## src/rtl/mm_pkg.sv

```systemverilog
// mm_pkg: shared definitions for the matrix multiply accelerator.
//   - default matrix dimension, word and address widths
//   - one-hot state encoding of the memory sequencer
// The controller FSM imports this package for the same widths.
package mm_pkg;

  localparam int MM_N      = 4;
  localparam int MM_DATA_W = 16;
  localparam int MM_ADDR_W = 8;

  typedef enum logic [4:0] {
    ST_IDLE = 5'b00001,
    ST_RD_A = 5'b00010,
    ST_RD_B = 5'b00100,
    ST_WR_C = 5'b01000,
    ST_HOLD = 5'b10000
  } mm_state_e;

endpackage

```

## src/rtl/mm_addr_gen.sv

```systemverilog
// mm_addr_gen: (outer, inner) index counter producing base + outer*N + inner.
// Ports:
//   clk, rst_n   clock, async active-low reset
//   load         start a new sequence at (outer_init, 0) relative to base
//   step         advance inner, carrying into outer
//   single       1: sequence is one row (done at inner == N-1)
//                0: sequence is the whole matrix (done at (N-1, N-1))
//   base         base address latched on load
//   outer_init   starting outer index latched on load
//   outer, inner current indices (registered)
//   addr         address of the current indices (registered)
//   done         current indices are the last of the sequence
module mm_addr_gen
  import mm_pkg::*;
#(
  parameter int N      = MM_N,
  parameter int ADDR_W = MM_ADDR_W,
  localparam int IDX_W = $clog2(N)
) (
  input  logic              clk,
  input  logic              rst_n,
  input  logic              load,
  input  logic              step,
  input  logic              single,
  input  logic [ADDR_W-1:0] base,
  input  logic [IDX_W-1:0]  outer_init,
  output logic [IDX_W-1:0]  outer,
  output logic [IDX_W-1:0]  inner,
  output logic [ADDR_W-1:0] addr,
  output logic              done
);

  logic [ADDR_W-1:0] base_r;
  logic              single_r;
  logic [IDX_W-1:0]  outer_n;
  logic [IDX_W-1:0]  inner_n;
  logic [ADDR_W-1:0] addr_n;

  assign done = (inner == IDX_W'(N - 1)) && (single_r || (outer == IDX_W'(N - 1)));

  always_comb begin
    outer_n = outer;
    inner_n = inner;
    if (load) begin
      outer_n = outer_init;
      inner_n = '0;
    end else if (step) begin
      if (inner == IDX_W'(N - 1)) begin
        inner_n = '0;
        outer_n = outer + 1'b1;
      end else begin
        inner_n = inner + 1'b1;
      end
    end
    // Address is held in a register so mem_addr leaves the block glitch-free.
    addr_n = (load ? base : base_r) + ADDR_W'(outer_n) * ADDR_W'(N) + ADDR_W'(inner_n);
  end

  always_ff @(posedge clk or negedge rst_n) begin
    if (!rst_n) begin
      base_r   <= '0;
      single_r <= 1'b0;
      outer    <= '0;
      inner    <= '0;
      addr     <= '0;
    end else begin
      if (load) begin
        base_r   <= base;
        single_r <= single;
      end
      if (load || step) begin
        outer <= outer_n;
        inner <= inner_n;
        addr  <= addr_n;
      end
    end
  end

endmodule

```

## src/rtl/mm_mem_sequencer.sv

```systemverilog
// mm_mem_sequencer: memory-side sequencer of the matrix multiply accelerator.
// Owns the single-port operand/result SRAM and serves the controller's level
// requests fetch_A (one A row), fetch_B (all of B) and store_C (one C row).
// Ports:
//   clk, rst_n                         clock, async active-low reset
//   start                              job start (IDLE only): clears row_idx, full
//   fetch_A/fetch_B/store_C            level requests
//   fetch_A_ready/fetch_B_ready/
//   store_C_ready                      done flags, held until request drops
//   full, row_idx                      C row bookkeeping
//   mem_en/mem_we/mem_addr/mem_wdata   SRAM command, mem_rdata read data (1-cycle latency)
//   a_valid/a_idx/a_data               A row element k to the row register
//   b_valid/b_row/b_col/b_data         B element to MAC b_col
//   c_idx, c_data                      MAC result mux select and result
//
// state   | meaning
// --------+-------------------------------------------------------------
// IDLE    | waiting for a request; start accepted here only
// RD_A    | issuing N reads of A row row_idx, then draining the last word
// RD_B    | issuing N*N reads of B row-major, then draining the last word
// WR_C    | writing N words of C row row_idx
// HOLD    | ready asserted until its request drops
module mm_mem_sequencer
  import mm_pkg::*;
#(
  parameter int N      = MM_N,
  parameter int DATA_W = MM_DATA_W,
  parameter int ADDR_W = MM_ADDR_W,
  parameter int A_BASE = 0,
  parameter int B_BASE = 16,
  parameter int C_BASE = 32,
  localparam int IDX_W = $clog2(N)
) (
  input  logic              clk,
  input  logic              rst_n,
  input  logic              start,
  input  logic              fetch_A,
  input  logic              fetch_B,
  input  logic              store_C,
  output logic              fetch_A_ready,
  output logic              fetch_B_ready,
  output logic              store_C_ready,
  output logic              full,
  output logic [IDX_W-1:0]  row_idx,
  output logic              mem_en,
  output logic              mem_we,
  output logic [ADDR_W-1:0] mem_addr,
  output logic [DATA_W-1:0] mem_wdata,
  input  logic [DATA_W-1:0] mem_rdata,
  output logic              a_valid,
  output logic [IDX_W-1:0]  a_idx,
  output logic [DATA_W-1:0] a_data,
  output logic              b_valid,
  output logic [IDX_W-1:0]  b_row,
  output logic [IDX_W-1:0]  b_col,
  output logic [DATA_W-1:0] b_data,
  output logic [IDX_W-1:0]  c_idx,
  input  logic [DATA_W-1:0] c_data
);

  localparam longint ADDR_SPAN = longint'(1) << ADDR_W;

  if (N < 2 || A_BASE + N * N > ADDR_SPAN || B_BASE + N * N > ADDR_SPAN ||
      C_BASE + N * N > ADDR_SPAN) begin : g_param_check
    $error("mm_mem_sequencer: N must be >= 2 and A, B, C must fit in ADDR_W bits");
  end

  mm_state_e         state, state_n;
  logic              mem_en_n, mem_we_n;
  logic              fetch_A_ready_n, fetch_B_ready_n, store_C_ready_n;
  logic              full_n;
  logic [IDX_W-1:0]  row_idx_n;
  logic [IDX_W-1:0]  row_base;

  logic              gen_load, gen_step, gen_single, gen_done;
  logic [ADDR_W-1:0] gen_base, gen_addr;
  logic [IDX_W-1:0]  gen_outer_init, gen_outer, gen_inner;

  mm_addr_gen #(.N(N), .ADDR_W(ADDR_W)) u_addr_gen (
    .clk        (clk),
    .rst_n      (rst_n),
    .load       (gen_load),
    .step       (gen_step),
    .single     (gen_single),
    .base       (gen_base),
    .outer_init (gen_outer_init),
    .outer      (gen_outer),
    .inner      (gen_inner),
    .addr       (gen_addr),
    .done       (gen_done)
  );

  assign mem_addr  = gen_addr;
  assign c_idx     = gen_inner;
  assign mem_wdata = c_data;

  // The SRAM output register is the pipeline stage for read data; only the
  // valid/index shadow is registered here, qualified so idle data reads 0.
  assign a_data = a_valid ? mem_rdata : '0;
  assign b_data = b_valid ? mem_rdata : '0;

  always_comb begin
    state_n         = state;
    mem_en_n        = 1'b0;
    mem_we_n        = 1'b0;
    fetch_A_ready_n = fetch_A_ready;
    fetch_B_ready_n = fetch_B_ready;
    store_C_ready_n = store_C_ready;
    full_n          = full;
    row_idx_n       = row_idx;
    gen_load        = 1'b0;
    gen_step        = 1'b0;
    gen_single      = 1'b1;
    gen_base        = ADDR_W'(A_BASE);
    row_base        = start ? '0 : row_idx;
    gen_outer_init  = row_base;

    unique case (state)
      ST_IDLE: begin
        if (start) begin
          row_idx_n = '0;
          full_n    = 1'b0;
        end
        if (store_C && !store_C_ready) begin
          state_n  = ST_WR_C;
          gen_load = 1'b1;
          gen_base = ADDR_W'(C_BASE);
          mem_en_n = 1'b1;
          mem_we_n = 1'b1;
        end else if (fetch_A && !fetch_A_ready) begin
          state_n  = ST_RD_A;
          gen_load = 1'b1;
          mem_en_n = 1'b1;
        end else if (fetch_B && !fetch_B_ready) begin
          state_n        = ST_RD_B;
          gen_load       = 1'b1;
          gen_base       = ADDR_W'(B_BASE);
          gen_single     = 1'b0;
          gen_outer_init = '0;
          mem_en_n       = 1'b1;
        end
      end
      ST_RD_A, ST_RD_B: begin
        if (mem_en) begin
          gen_step = !gen_done;
          mem_en_n = !gen_done;
        end else begin
          // Issue phase over; this cycle carries the last read word.
          state_n = ST_HOLD;
          if (state == ST_RD_A) fetch_A_ready_n = 1'b1;
          else                  fetch_B_ready_n = 1'b1;
        end
      end
      ST_WR_C: begin
        if (!gen_done) begin
          gen_step = 1'b1;
          mem_en_n = 1'b1;
          mem_we_n = 1'b1;
        end else begin
          state_n         = ST_HOLD;
          store_C_ready_n = 1'b1;
          if (row_idx == IDX_W'(N - 1)) begin
            row_idx_n = '0;
            full_n    = 1'b1;
          end else begin
            row_idx_n = row_idx + 1'b1;
          end
        end
      end
      ST_HOLD: begin
        if ((fetch_A_ready && !fetch_A) || (fetch_B_ready && !fetch_B) ||
            (store_C_ready && !store_C)) begin
          state_n         = ST_IDLE;
          fetch_A_ready_n = 1'b0;
          fetch_B_ready_n = 1'b0;
          store_C_ready_n = 1'b0;
        end
      end
      default: state_n = ST_IDLE;
    endcase
  end

  always_ff @(posedge clk or negedge rst_n) begin
    if (!rst_n) begin
      state         <= ST_IDLE;
      mem_en        <= 1'b0;
      mem_we        <= 1'b0;
      fetch_A_ready <= 1'b0;
      fetch_B_ready <= 1'b0;
      store_C_ready <= 1'b0;
      full          <= 1'b0;
      row_idx       <= '0;
      a_valid       <= 1'b0;
      a_idx         <= '0;
      b_valid       <= 1'b0;
      b_row         <= '0;
      b_col         <= '0;
    end else begin
      state         <= state_n;
      mem_en        <= mem_en_n;
      mem_we        <= mem_we_n;
      fetch_A_ready <= fetch_A_ready_n;
      fetch_B_ready <= fetch_B_ready_n;
      store_C_ready <= store_C_ready_n;
      full          <= full_n;
      row_idx       <= row_idx_n;
      a_valid       <= (state == ST_RD_A) && mem_en;
      b_valid       <= (state == ST_RD_B) && mem_en;
      if ((state == ST_RD_A) && mem_en) a_idx <= gen_inner;
      if ((state == ST_RD_B) && mem_en) begin
        b_row <= gen_outer;
        b_col <= gen_inner;
      end
    end
  end

endmodule
```

## config.mk

```make
export PLATFORM = ihp-sg13g2
export DESIGN_NAME = mm_mem_sequencer
export DESIGN_NICKNAME = d
export VERILOG_FILES = /design/src/rtl/mm_pkg.sv /design/src/rtl/mm_addr_gen.sv /design/src/rtl/mm_mem_sequencer.sv
export SDC_FILE = /design/constraint.sdc
export NUM_CORES = 1
export LEC_CHECK = 0
export BUFFER_PORTS_ARGS = -buffer_cell sg13g2_buf_2
export CORE_AREA = 18 18 147 118
export CTS_CLUSTER_DIAMETER = 100
export DETAILED_ROUTE_END_ITERATION = 6
export DIE_AREA = 0 0 165 136
export PLACE_DENSITY = 0.63
export SETUP_SLACK_MARGIN = 0.3
export SLEW_MARGIN = 20
export SYNTH_ARGS = -nofsm -noshare
export SYNTH_HDL_FRONTEND = slang
export SYNTH_SLANG_ARGS = --single-unit
```

## constraint.sdc

```tcl
create_clock -name clk -period 1.58 [get_ports clk]
set_input_delay 0.079 -clock clk [delete_from_list [all_inputs] [get_ports clk]]
set_output_delay 0.079 -clock clk [all_outputs]
set_load 0.02 [all_outputs]
```

==> results of run 1 <==
[power by group through the flow]
stage                     registers, W  logic [W]  clock network [W]
final                          0.00186    0.00121           0.000475
after global routing           0.00188    0.00133           0.000532
after CTS                      0.00185    0.00109           0.000491
after detailed placement       0.00187   0.000998                  0
after global placement         0.00187   0.000990                  0
after floorplan                0.00192   0.000591                  0
[layer usage]
metal | vias to the layer above | wire (um) | GRT usage
Metal5 | - | 0 | 0
Metal4 | 0 | 267 | 0.00125
Metal3 | 55 | 5200 | 0.112
Metal2 | 990 | 4520 | 0.129
Metal1 | 1166 | - | -
[layout make-up]
| type | count | area share |
|---|---|---|
| Clock buffer | 10 | 0.0250 |
| Clock inverter | 6 | 0.00592 |
| Inverter | 12 | 0.0125 |
| Sequential cell | 42 | 0.375 |
| Multi-Input combinational cell | 196 | 0.365 |
| Timing Repair Buffer | 132 | 0.216 |
[how the worst min path moves through the flow]
stage                                      to  cells after the start  slack [ns]        from
after floorplan                          full                      1        0.15       start
after global placement          mem_wdata[10]                      0        0.16  c_data[10]
after detailed placement        mem_wdata[10]                      0        0.16  c_data[10]
after CTS                 u_addr_gen.single_r                      1        0.05       rst_n
after global routing      u_addr_gen.single_r                      1        0.04       rst_n
final                     u_addr_gen.single_r                      1        0.06       rst_n
[logic make-up (layout without fill, tap and decap cells)]
kind of cell | after synthesis | after routing | share of synthesized area
AND/OR/NAND/NOR | 127 | 127 | 0.269
flip-flops | 42 | 42 | 0.485
XOR/XNOR | 11 | 11 | 0.0376
multiplexers | 7 | 7 | 0.0299
buffers and inverters | 34 | 160 | 0.0590
AO/OA/AOI/OAI | 51 | 51 | 0.120
[critical path: stages, from the launching register on]
cell	delay (ns)
dfrbpq_2	0.21
nand3b_1	0.10
a21o_2	0.18
a221oi_1	0.24
a21oi_2	0.13
a22oi_1	0.11
o21ai_1	0.09
buf_2	0.11
a21oi_2	0.07
xnor2_1	0.07
o21ai_1	0.09
[sequential cells by signal, indices dropped and copies added (netlist names), 2 cells and up]
| name | count |
|---|---|
| u_addr_gen.addr | 8 |
| u_addr_gen.base_r | 8 |
| state | 5 |
| a_idx | 2 |
| b_col | 2 |
| b_row | 2 |
| row_idx | 2 |
| u_addr_gen.inner | 2 |
| u_addr_gen.outer | 2 |
[placed cells by master (no fill, tap or decap)]
cell,n
nand2b_2,3
or2_1,3
and2_2,1
buf_4,10
a21o_1,5
and2_1,42
nand2_1,22
dfrbpq_1,34
nand2_2,8
nand2b_1,5
inv_1,16
dlygate4sd3_1,1
nor4_2,1
nor2b_1,6
a21o_2,1
buf_1,43
nand3b_1,1
a221oi_1,2
xnor2_1,8
nor2_1,12
nor4_1,1
nand4_1,1
nor3_1,2
o21ai_1,25
a21oi_2,4
or3_1,1
and3_1,2
dfrbpq_2,8
buf_8,4
mux2_1,7
a22oi_1,3
a21oi_1,11
buf_2,84
nand3_1,5
inv_2,2
nor2b_2,3
nor2_2,3
nor3_2,5
xor2_1,3
[metrics by stage]
| step | utilization | total power (W) |
|---|---|---|
| 2_1_floorplan | - | 0.00252 |
| 3_3_place_gp | 0.394 | 0.00286 |
| 3_5_place_dp | 0.394 | 0.00287 |
| 4_1_cts | 0.423 | 0.00344 |
| 5_1_grt | 0.437 | 0.00374 |
| 6_report | 0.437 | 0.00354 |
[repair_timing]
item / CTS / global route
pin swaps: 9 / 10
setup buffers: 17 / 9
hold endpoints to repair: 1 / 0
endpoints found under the setup margin: 11 / 23
gates resized for setup: 10 / 22
hold buffers: 1 / 0
==> results.sh, run 1 <==
export IMPL_fin_nets=431
export IMPL_ioPinCount=112
export IMPL_skew_ns=0.00456
export IMPL_fin_area_sq_um=5520
export IMPL_slew_headroom=0.900
export IMPL_clk_pin_slew_ns=0.04
export IMPL_gr_total_overflow=0
export IMPL_slew_violations=0
export IMPL_whs_ns=0.0595
export IMPL_synth_seq_area_share=0.485
export IMPL_synth_cell_types=34
export IMPL_drt_pass1_iterations=4
export IMPL_multi_input_area_sq_um=2020
export IMPL_synth_common_cells="and2_1, dfrbpq_1, nand2_1"
export IMPL_drc=0
export IMPL_dp_slack_ns=0.0160
export IMPL_comb_power_share=0.341
export IMPL_synth_area_per_cell_sq_um=15.6
export IMPL_synthesis_nets=310
export IMPL_vias=2211
export IMPL_internal_power_w=0.00252
export IMPL_timing_final_crit_share=0.970
export IMPL_cp_required_ns=1.69
export IMPL_drv_fanout=0
export IMPL_antenna_found_initial=0
export IMPL_fin_ws_ns=0.0473
export IMPL_hold_viol_final=0
export IMPL_hold_path_class="in -> async"
export IMPL_grt_max_degree=9
export IMPL_synth_area_sq_um=4240
export IMPL_synth_area_leaders="dfrbpq_1, and2_1, o21ai_1"
export IMPL_maxCapViolations=0
export IMPL_die_area_sq_um=22400
export IMPL_root_buffer="buf_4"
export IMPL_synth_top_area_frac=0.485
export IMPL_nFillCells=801
export IMPL_ys_ff_latch=42
export IMPL_cts_inserted_buffers=9
export IMPL_antenna_cells=0
export IMPL_clkLatencyLatePin_ns=0.24
export IMPL_grt_pass1_wl_um=15000
export IMPL_numClockSinks=42
export IMPL_core_region_area_sq_um=12600
export IMPL_htree_levels=3
export IMPL_fin_cells=398
export IMPL_syn_to_final_growth_pct=30.2
export IMPL_vdd_drop_max_mv=6.32
export IMPL_yosysWarnings=1
export IMPL_drt_iter0_markers=80
export IMPL_cp_end_kind="flip-flop"
export IMPL_reg2reg_to="u_addr_gen.addr[5]"
export IMPL_clock_tree_buffer_depth=2
export IMPL_seq_power_share=0.525
export IMPL_place_area_sq_um=4980
export IMPL_globalplace_congestion=0.481
export IMPL_worst_slew_pin_slew_ns=0.251
export IMPL_regArea_sq_um=2070
export IMPL_drt_wirelength_per_cell_um=25.1
export IMPL_cts_tree="done"
export IMPL_p_sw_w=0.00102
export IMPL_drive_above_1_share=0.344
export IMPL_r2r_setup_slack_ns=0.05
export IMPL_viasPerCell=5.56
export IMPL_startpoint_type="flip-flop"
export IMPL_fp_dieH_um=136
export IMPL_port_buffers=79
export IMPL_run_status="finished clean"
export IMPL_timing_fmax_mhz=652
export IMPL_period_minus_slack_ns=1.53
export IMPL_setup_viol=0
export IMPL_startpoint="state[3]"
export IMPL_reg2reg_from="state[3]"
export IMPL_place_hpwl_um=7800
export IMPL_ant_nets=0
export IMPL_n_tap_cell=0
export IMPL_worstPathMaxFanout=5
export IMPL_timing_setup_tns_ns=0
export IMPL_synth_top_area_cell="dfrbpq_1"
export IMPL_r2r_cells=10
export IMPL_initial_core_util=0.336
export IMPL_crit_end="u_addr_gen.addr[5]"
export IMPL_syn_inst=272
export IMPL_p_clk_frac=0.134
export IMPL_pwr_density_cell_nw_per_um2=642
export IMPL_critPathKind="reg -> reg"
export IMPL_grt_pass1_vias=2307
export IMPL_fp_dieW_um=165
export IMPL_row_count=26
export IMPL_p_leak_nw=472
export IMPL_post_place_cells=355
export IMPL_p_sw_frac=0.289
export IMPL_wl_um=9990
export IMPL_critPathArrivalTime_ns=1.64
export IMPL_synth_main_ff_cell="dfrbpq_1"
export IMPL_globalRouteTotalUtil=0.0600
export IMPL_rsz0062_at_grt="true"
No activity file was read; power rests on OpenSTA's default activity.
==> run 2: changes to the inputs <==
BUFFER_PORTS_ARGS = not set   (was -buffer_cell sg13g2_buf_2)
DONT_BUFFER_PORTS = 1   (was not set)
PLACE_DENSITY = 0.52   (was 0.63)
==> run 2 against run 1 <==
Sequential power up 2%. Global-route usage down 0.42 points. First-iteration DRC count rose by 3.8%. Utilization fell by 5.6 points. Highest routed layer unchanged. Critical endpoint is now u_addr_gen.addr[6]. Critical path depth grew 1. Fmax is 1.2% lower. Critical path type unchanged. Clock-buffer cell count decreased by 1. Setup slack worse by 0.018 ns.
==> results.sh, run 2 (synthesis gave the netlist of run 1 again) <==
export IMPL_skew_ns=0.00536
export IMPL_numClockSinks=42
export IMPL_syn_to_final_growth_pct=13.6
export IMPL_grt_pass1_vias=2015
export IMPL_fp_dieH_um=136
export IMPL_final_util=0.381
export IMPL_p_leak_nw=509
export IMPL_clk_pin_slew_ns=0.05
export IMPL_port_buffers=0
export IMPL_setup_viol=0
export IMPL_cp_end_kind="flip-flop"
export IMPL_drt_iter0_markers=83
export IMPL_final_cell_mix="buf_1, and2_1, dfrbpq_1"
export IMPL_timing_fmax_mhz=645
export IMPL_hold_path_class="in -> reg"
export IMPL_critPathKind="reg -> reg"
export IMPL_dp_slack_ns=-0.0294
export IMPL_initial_core_util=0.336
export IMPL_ioPinCount=112
export IMPL_r2r_cells=11
export IMPL_root_buffer="buf_4"
export IMPL_reg_largest_list="u_addr_gen.addr x8, u_addr_gen.base_r x8, state x5"
export IMPL_die_area_sq_um=22400
export IMPL_timing_final_crit_share=0.981
export IMPL_ant_nets=0
export IMPL_fin_nets=362
export IMPL_drc=0
export IMPL_cts_inserted_buffers=9
export IMPL_run_status="finished clean"
export IMPL_wl_um=9240
export IMPL_hold_depth=3
export IMPL_pwr_density_cell_nw_per_um2=697
export IMPL_globalplace_congestion=0.490
export IMPL_nFillCells=808
export IMPL_fin_ws_ns=0.0295
export IMPL_globalRouteTotalUtil=0.0558
export IMPL_startpoint_type="flip-flop"
export IMPL_grt_max_degree=43
export IMPL_period_minus_slack_ns=1.55
export IMPL_clkLatencyLatePin_ns=0.24
export IMPL_fin_cells=328
export IMPL_drive_above_1_share=0.152
export IMPL_rsz0062_at_grt="true"
export IMPL_htree_levels=3
export IMPL_worst_slew_pin_slew_ns=0.250
export IMPL_place_hpwl_um=6820
export IMPL_drt_wirelength_per_cell_um=28.2
export IMPL_drt_pass1_iterations=4
export IMPL_grt_pass1_wl_um=13800
export IMPL_cp_required_ns=1.68
export IMPL_n_tap_cell=0
export IMPL_row_count=26
export IMPL_critPathArrivalTime_ns=1.65
export IMPL_vdd_drop_max_mv=4.11
export IMPL_slew_violations=0
export IMPL_maxCapViolations=0
export IMPL_post_place_cells=274
export IMPL_core_region_area_sq_um=12600
export IMPL_vias=1966
export IMPL_hold_viol_final=0
export IMPL_antenna_cells=0
export IMPL_viasPerCell=5.99
export IMPL_mostFrequentLayoutCell="buf_1"
export IMPL_fp_dieW_um=165
export IMPL_clock_tree_buffer_depth=2
export IMPL_total_power_w=0.00336
export IMPL_gr_total_overflow=0
export IMPL_slew_headroom=0.900
export IMPL_whs_ns=0.0184
export IMPL_worstPathMaxFanout=5
export IMPL_antenna_found_initial=0
export IMPL_cts_tree="done"
export IMPL_drv_fanout=0
## run 2: area by class of cell
class	count	area [sq um]	share of cell area
multi-input combinational	196	2000	0.415
sequential	42	2070	0.429
clock inverter	6	32.7	0.00678
inverter	12	67.1	0.0139
clock buffer	9	131	0.0271
timing repair buffer	63	517	0.107
## run 2: through the flow
stage               TNS [ns]  area, sq um
global route          -0.252         4820
global placement           0         4250
floorplan                  0         4250
finish                     0         4820
detailed placement   -0.0364         4250
CTS                        0         4660
## run 2: report_power, final
| part | internal [W] | total [W] | switching (W) |
|---|---|---|---|
| clock network | 0.000220 | 0.000468 | 0.000247 |
| registers | 0.00175 | 0.00190 | 0.000149 |
| logic | 0.000407 | 0.000990 | 0.000583 |
| total | 0.00238 | 0.00336 | 0.000979 |
## run 2: worst max-delay path, stage by stage, from the launching register on
cell,delay (ns)
dfrbpq_2,0.21
nand2b_1,0.10
a21o_2,0.15
nand2_2,0.06
a221oi_1,0.14
buf_2,0.13
o21ai_1,0.09
o21ai_1,0.16
buf_2,0.12
a21oi_2,0.06
xnor2_1,0.10
o21ai_1,0.10
## run 2: worst paths after layout
check                           slack, ns                    to                  from
worst max-delay path                 0.03    u_addr_gen.addr[6]              state[2]
worst min-delay path                 0.02   u_addr_gen.outer[1]                 start
worst max register to register       0.03    u_addr_gen.addr[6]              state[2]
worst min register to register       0.29  u_addr_gen.base_r[7]  u_addr_gen.base_r[7]
max in group asynchronous            0.63              b_col[1]                 rst_n
min in group asynchronous            0.50  u_addr_gen.base_r[0]                 rst_n
## run 2: what timing repair did
action	CTS	global route
hold endpoints to repair	44	0
pin swaps	13	12
setup buffers	21	8
endpoints found under the setup margin	15	21
gates cloned	0	0
hold buffers	3	0
resized for setup	12	11
## run 2: metal layers
layer / up-vias / wire, um / track usage / share of wire
Metal4: 0 / 71 / 0.00125 / 0.0077
Metal3: 26 / 4660 / 0.100 / 0.50
Metal1: 1029 / - / - / -
Metal5: - / 0 / 0 / 0
Metal2: 911 / 4510 / 0.124 / 0.49
==> run 3: changes to the inputs <==
PLACE_DENSITY = 0.54   (was 0.52)
clock period = 1.4 ns   (was 1.58 ns; I/O delays follow)
==> run 3 against run 2 <==
The run now ends with negative setup slack unresolved. Worst hold slack improved by 0.0043 ns. Global-route usage grew 0.14 points. Register-to-register slack worse by 0.10 ns. Clock skew is 0.0020 ns higher. Clock-buffer cell count unchanged. Utilization increased by 3.4 points. Final area up 8.8%. Sequential share of layout area is 3.4 points lower. Sequential cell count unchanged. Critical path type unchanged. Highest routed layer is now Metal5.
==> results.sh, run 3 (synthesis gave the netlist of run 1 again) <==
export IMPL_drv_fanout=0
export IMPL_clkLatencyLatePin_ns=0.23
export IMPL_die_area_sq_um=22400
export IMPL_fp_dieW_um=165
export IMPL_p_clk_frac=0.130
export IMPL_drt_wirelength_per_cell_um=26.5
export IMPL_core_region_area_sq_um=12600
export IMPL_critPathArrivalTime_ns=1.57
export IMPL_path_buf_inv=2
export IMPL_cp_required_ns=1.50
export IMPL_drc=0
export IMPL_cp_end_kind="flip-flop"
export IMPL_ant_nets=0
export IMPL_slew_headroom=0.908
export IMPL_hold_path_class="in -> reg"
export IMPL_seq_power_share=0.520
export IMPL_reg2reg_to="u_addr_gen.addr[6]"
export IMPL_numClockSinks=42
export IMPL_fin_nets=395
export IMPL_drt_iter0_markers=76
export IMPL_antenna_found_initial=0
export IMPL_grt_max_degree=43
export IMPL_cts_tree="done"
export IMPL_regArea_sq_um=2070
export IMPL_timing_final_crit_share=1.05
export IMPL_critPathKind="reg -> reg"
export IMPL_reg2reg_from="state[3]"
export IMPL_startpoint_type="flip-flop"
export IMPL_timing_setup_tns_ns=-0.271
export IMPL_r2r_setup_slack_ns=-0.07
export IMPL_crit_top_cell="o21ai_1"
export IMPL_p_sw_w=0.00118
export IMPL_fin_area_sq_um=5240
export IMPL_internal_power_w=0.00291
export IMPL_fin_ws_ns=-0.0719
export IMPL_dp_slack_ns=-0.115
export IMPL_period_minus_slack_ns=1.47
export IMPL_initial_core_util=0.336
export IMPL_cp_slowest_cell="dfrbpq_2"
export IMPL_wl_um=9570
export IMPL_multi_input_area_sq_um=2040
export IMPL_slowest_delay_ns=0.20
export IMPL_hold_start="start"
export IMPL_run_status="finished, violations left"
export IMPL_timing_fmax_mhz=679
export IMPL_p_leak_nw=487
export IMPL_comb_power_share=0.350
export IMPL_ioPinCount=112
export IMPL_vdd_drop_max_mv=7.50
export IMPL_p_sw_frac=0.288
export IMPL_reg_largest_list="u_addr_gen.addr x8, u_addr_gen.base_r x8, state x5"
export IMPL_globalplace_congestion=0.491
export IMPL_fp_dieH_um=136
export IMPL_clock_tree_buffer_depth=2
export IMPL_crit_chain="nand3b_1, a21o_2, buf_1, a21o_1, mux2_1, o21ai_1, o21ai_1, buf_2, a21oi_2, xnor2_1, o21ai_1"
export IMPL_skew_ns=0.00731
export IMPL_path_delay_family="compound AO/OA/AOI/OAI gates"
export IMPL_min_to="u_addr_gen.outer[0]"
export IMPL_row_count=26
export IMPL_maxCapViolations=0
export IMPL_hold_viol_final=0
export IMPL_drt_pass1_iterations=4
export IMPL_syn_to_final_growth_pct=23.6
export IMPL_grt_pass1_wl_um=14300
export IMPL_worst_slew_pin_slew_ns=0.231
export IMPL_slew_violations=0
export IMPL_mostFrequentLayoutCell="buf_1"
export IMPL_htree_levels=3
export IMPL_rsz0062_at_grt="true"
export IMPL_port_buffers=0
export IMPL_drive_above_1_share=0.216
export IMPL_final_cell_mix="buf_1, and2_1, dfrbpq_1"
export IMPL_cts_inserted_buffers=9
export IMPL_antenna_cells=0
export IMPL_r2r_cells=11
export IMPL_whs_ns=0.0228
export IMPL_worstPathMaxFanout=4
export IMPL_clk_pin_slew_ns=0.05
export IMPL_root_buffer="buf_4"
export IMPL_vias=2090
export IMPL_place_area_sq_um=4510
export IMPL_setup_viol=5
export IMPL_gr_total_overflow=0
export IMPL_n_tap_cell=0
export IMPL_pwr_density_cell_nw_per_um2=780
export IMPL_grt_pass1_vias=2186
export IMPL_failed_checks="negative setup slack"
export IMPL_place_hpwl_um=7200
export IMPL_globalRouteTotalUtil=0.0571
export IMPL_viasPerCell=5.79
export IMPL_hold_depth=3
export IMPL_nFillCells=812
[run 3: cell types whose count changed in the layout (fill, tap and decap cells not counted), sizes merged]
cell  delta
buf     +33
[run 3: how the worst max path moves through the flow]
stage | from | to | slack (ns) | depth (start not counted)
2_1_floorplan | u_addr_gen.inner[0] | u_addr_gen.addr[5] | 0.03 | 9
3_3_place_gp | state[0] | u_addr_gen.addr[6] | -0.05 | 9
3_5_place_dp | state[2] | u_addr_gen.addr[5] | -0.12 | 9
4_1_cts | state[2] | u_addr_gen.addr[6] | -0.09 | 10
5_1_grt | state[3] | u_addr_gen.addr[6] | -0.19 | 11
6_report | state[3] | u_addr_gen.addr[6] | -0.07 | 11
[run 3: what timing repair did]
action                     CTS  global route
hold buffers                 2             1
setup buffers                7            19
setup endpoints to repair   30            48
gates resized for setup     27            29
hold endpoints to repair    43             1
pin swaps                    9            26
[run 3: through the flow]
step | std cells | utilization | power [W]
2_1_floorplan | 272 | - | 0.00284
6_report | 361 | 0.415 | 0.00409
3_5_place_dp | 309 | 0.357 | 0.00323
4_1_cts | 333 | 0.386 | 0.00388
3_3_place_gp | 309 | 0.357 | 0.00321
5_1_grt | 361 | 0.415 | 0.00433
[run 3: routing by layer]
metal	vias to the layer above	GRT usage	wire, um
Metal5	-	0	6
Metal4	2	0.00145	120
Metal2	957	0.126	4610
Metal1	1100	-	-
Metal3	31	0.103	4840
[run 3: cell type report]
class	count	area share
flip-flops and latches	42	0.395
multi-input cells	196	0.388
repair buffers	96	0.172
clock buffers	9	0.0249
inverters	12	0.0135
clock inverters	6	0.00623
[run 3: power groups by stage]
| stage | Sequential, W | Clock, W | Combinational (W) |
|---|---|---|---|
| global route | 0.00215 | 0.000602 | 0.00158 |
| finish | 0.00212 | 0.000531 | 0.00143 |
| global placement | 0.00214 | 0 | 0.00108 |
| detailed placement | 0.00214 | 0 | 0.00108 |
| CTS | 0.00213 | 0.000549 | 0.00121 |
| floorplan | 0.00217 | 0 | 0.000667 |
[run 3: worst min-delay path: stages]
cell	delay, ns
nor3_2	0.03
nand2_1	0.06
o21ai_1	0.06
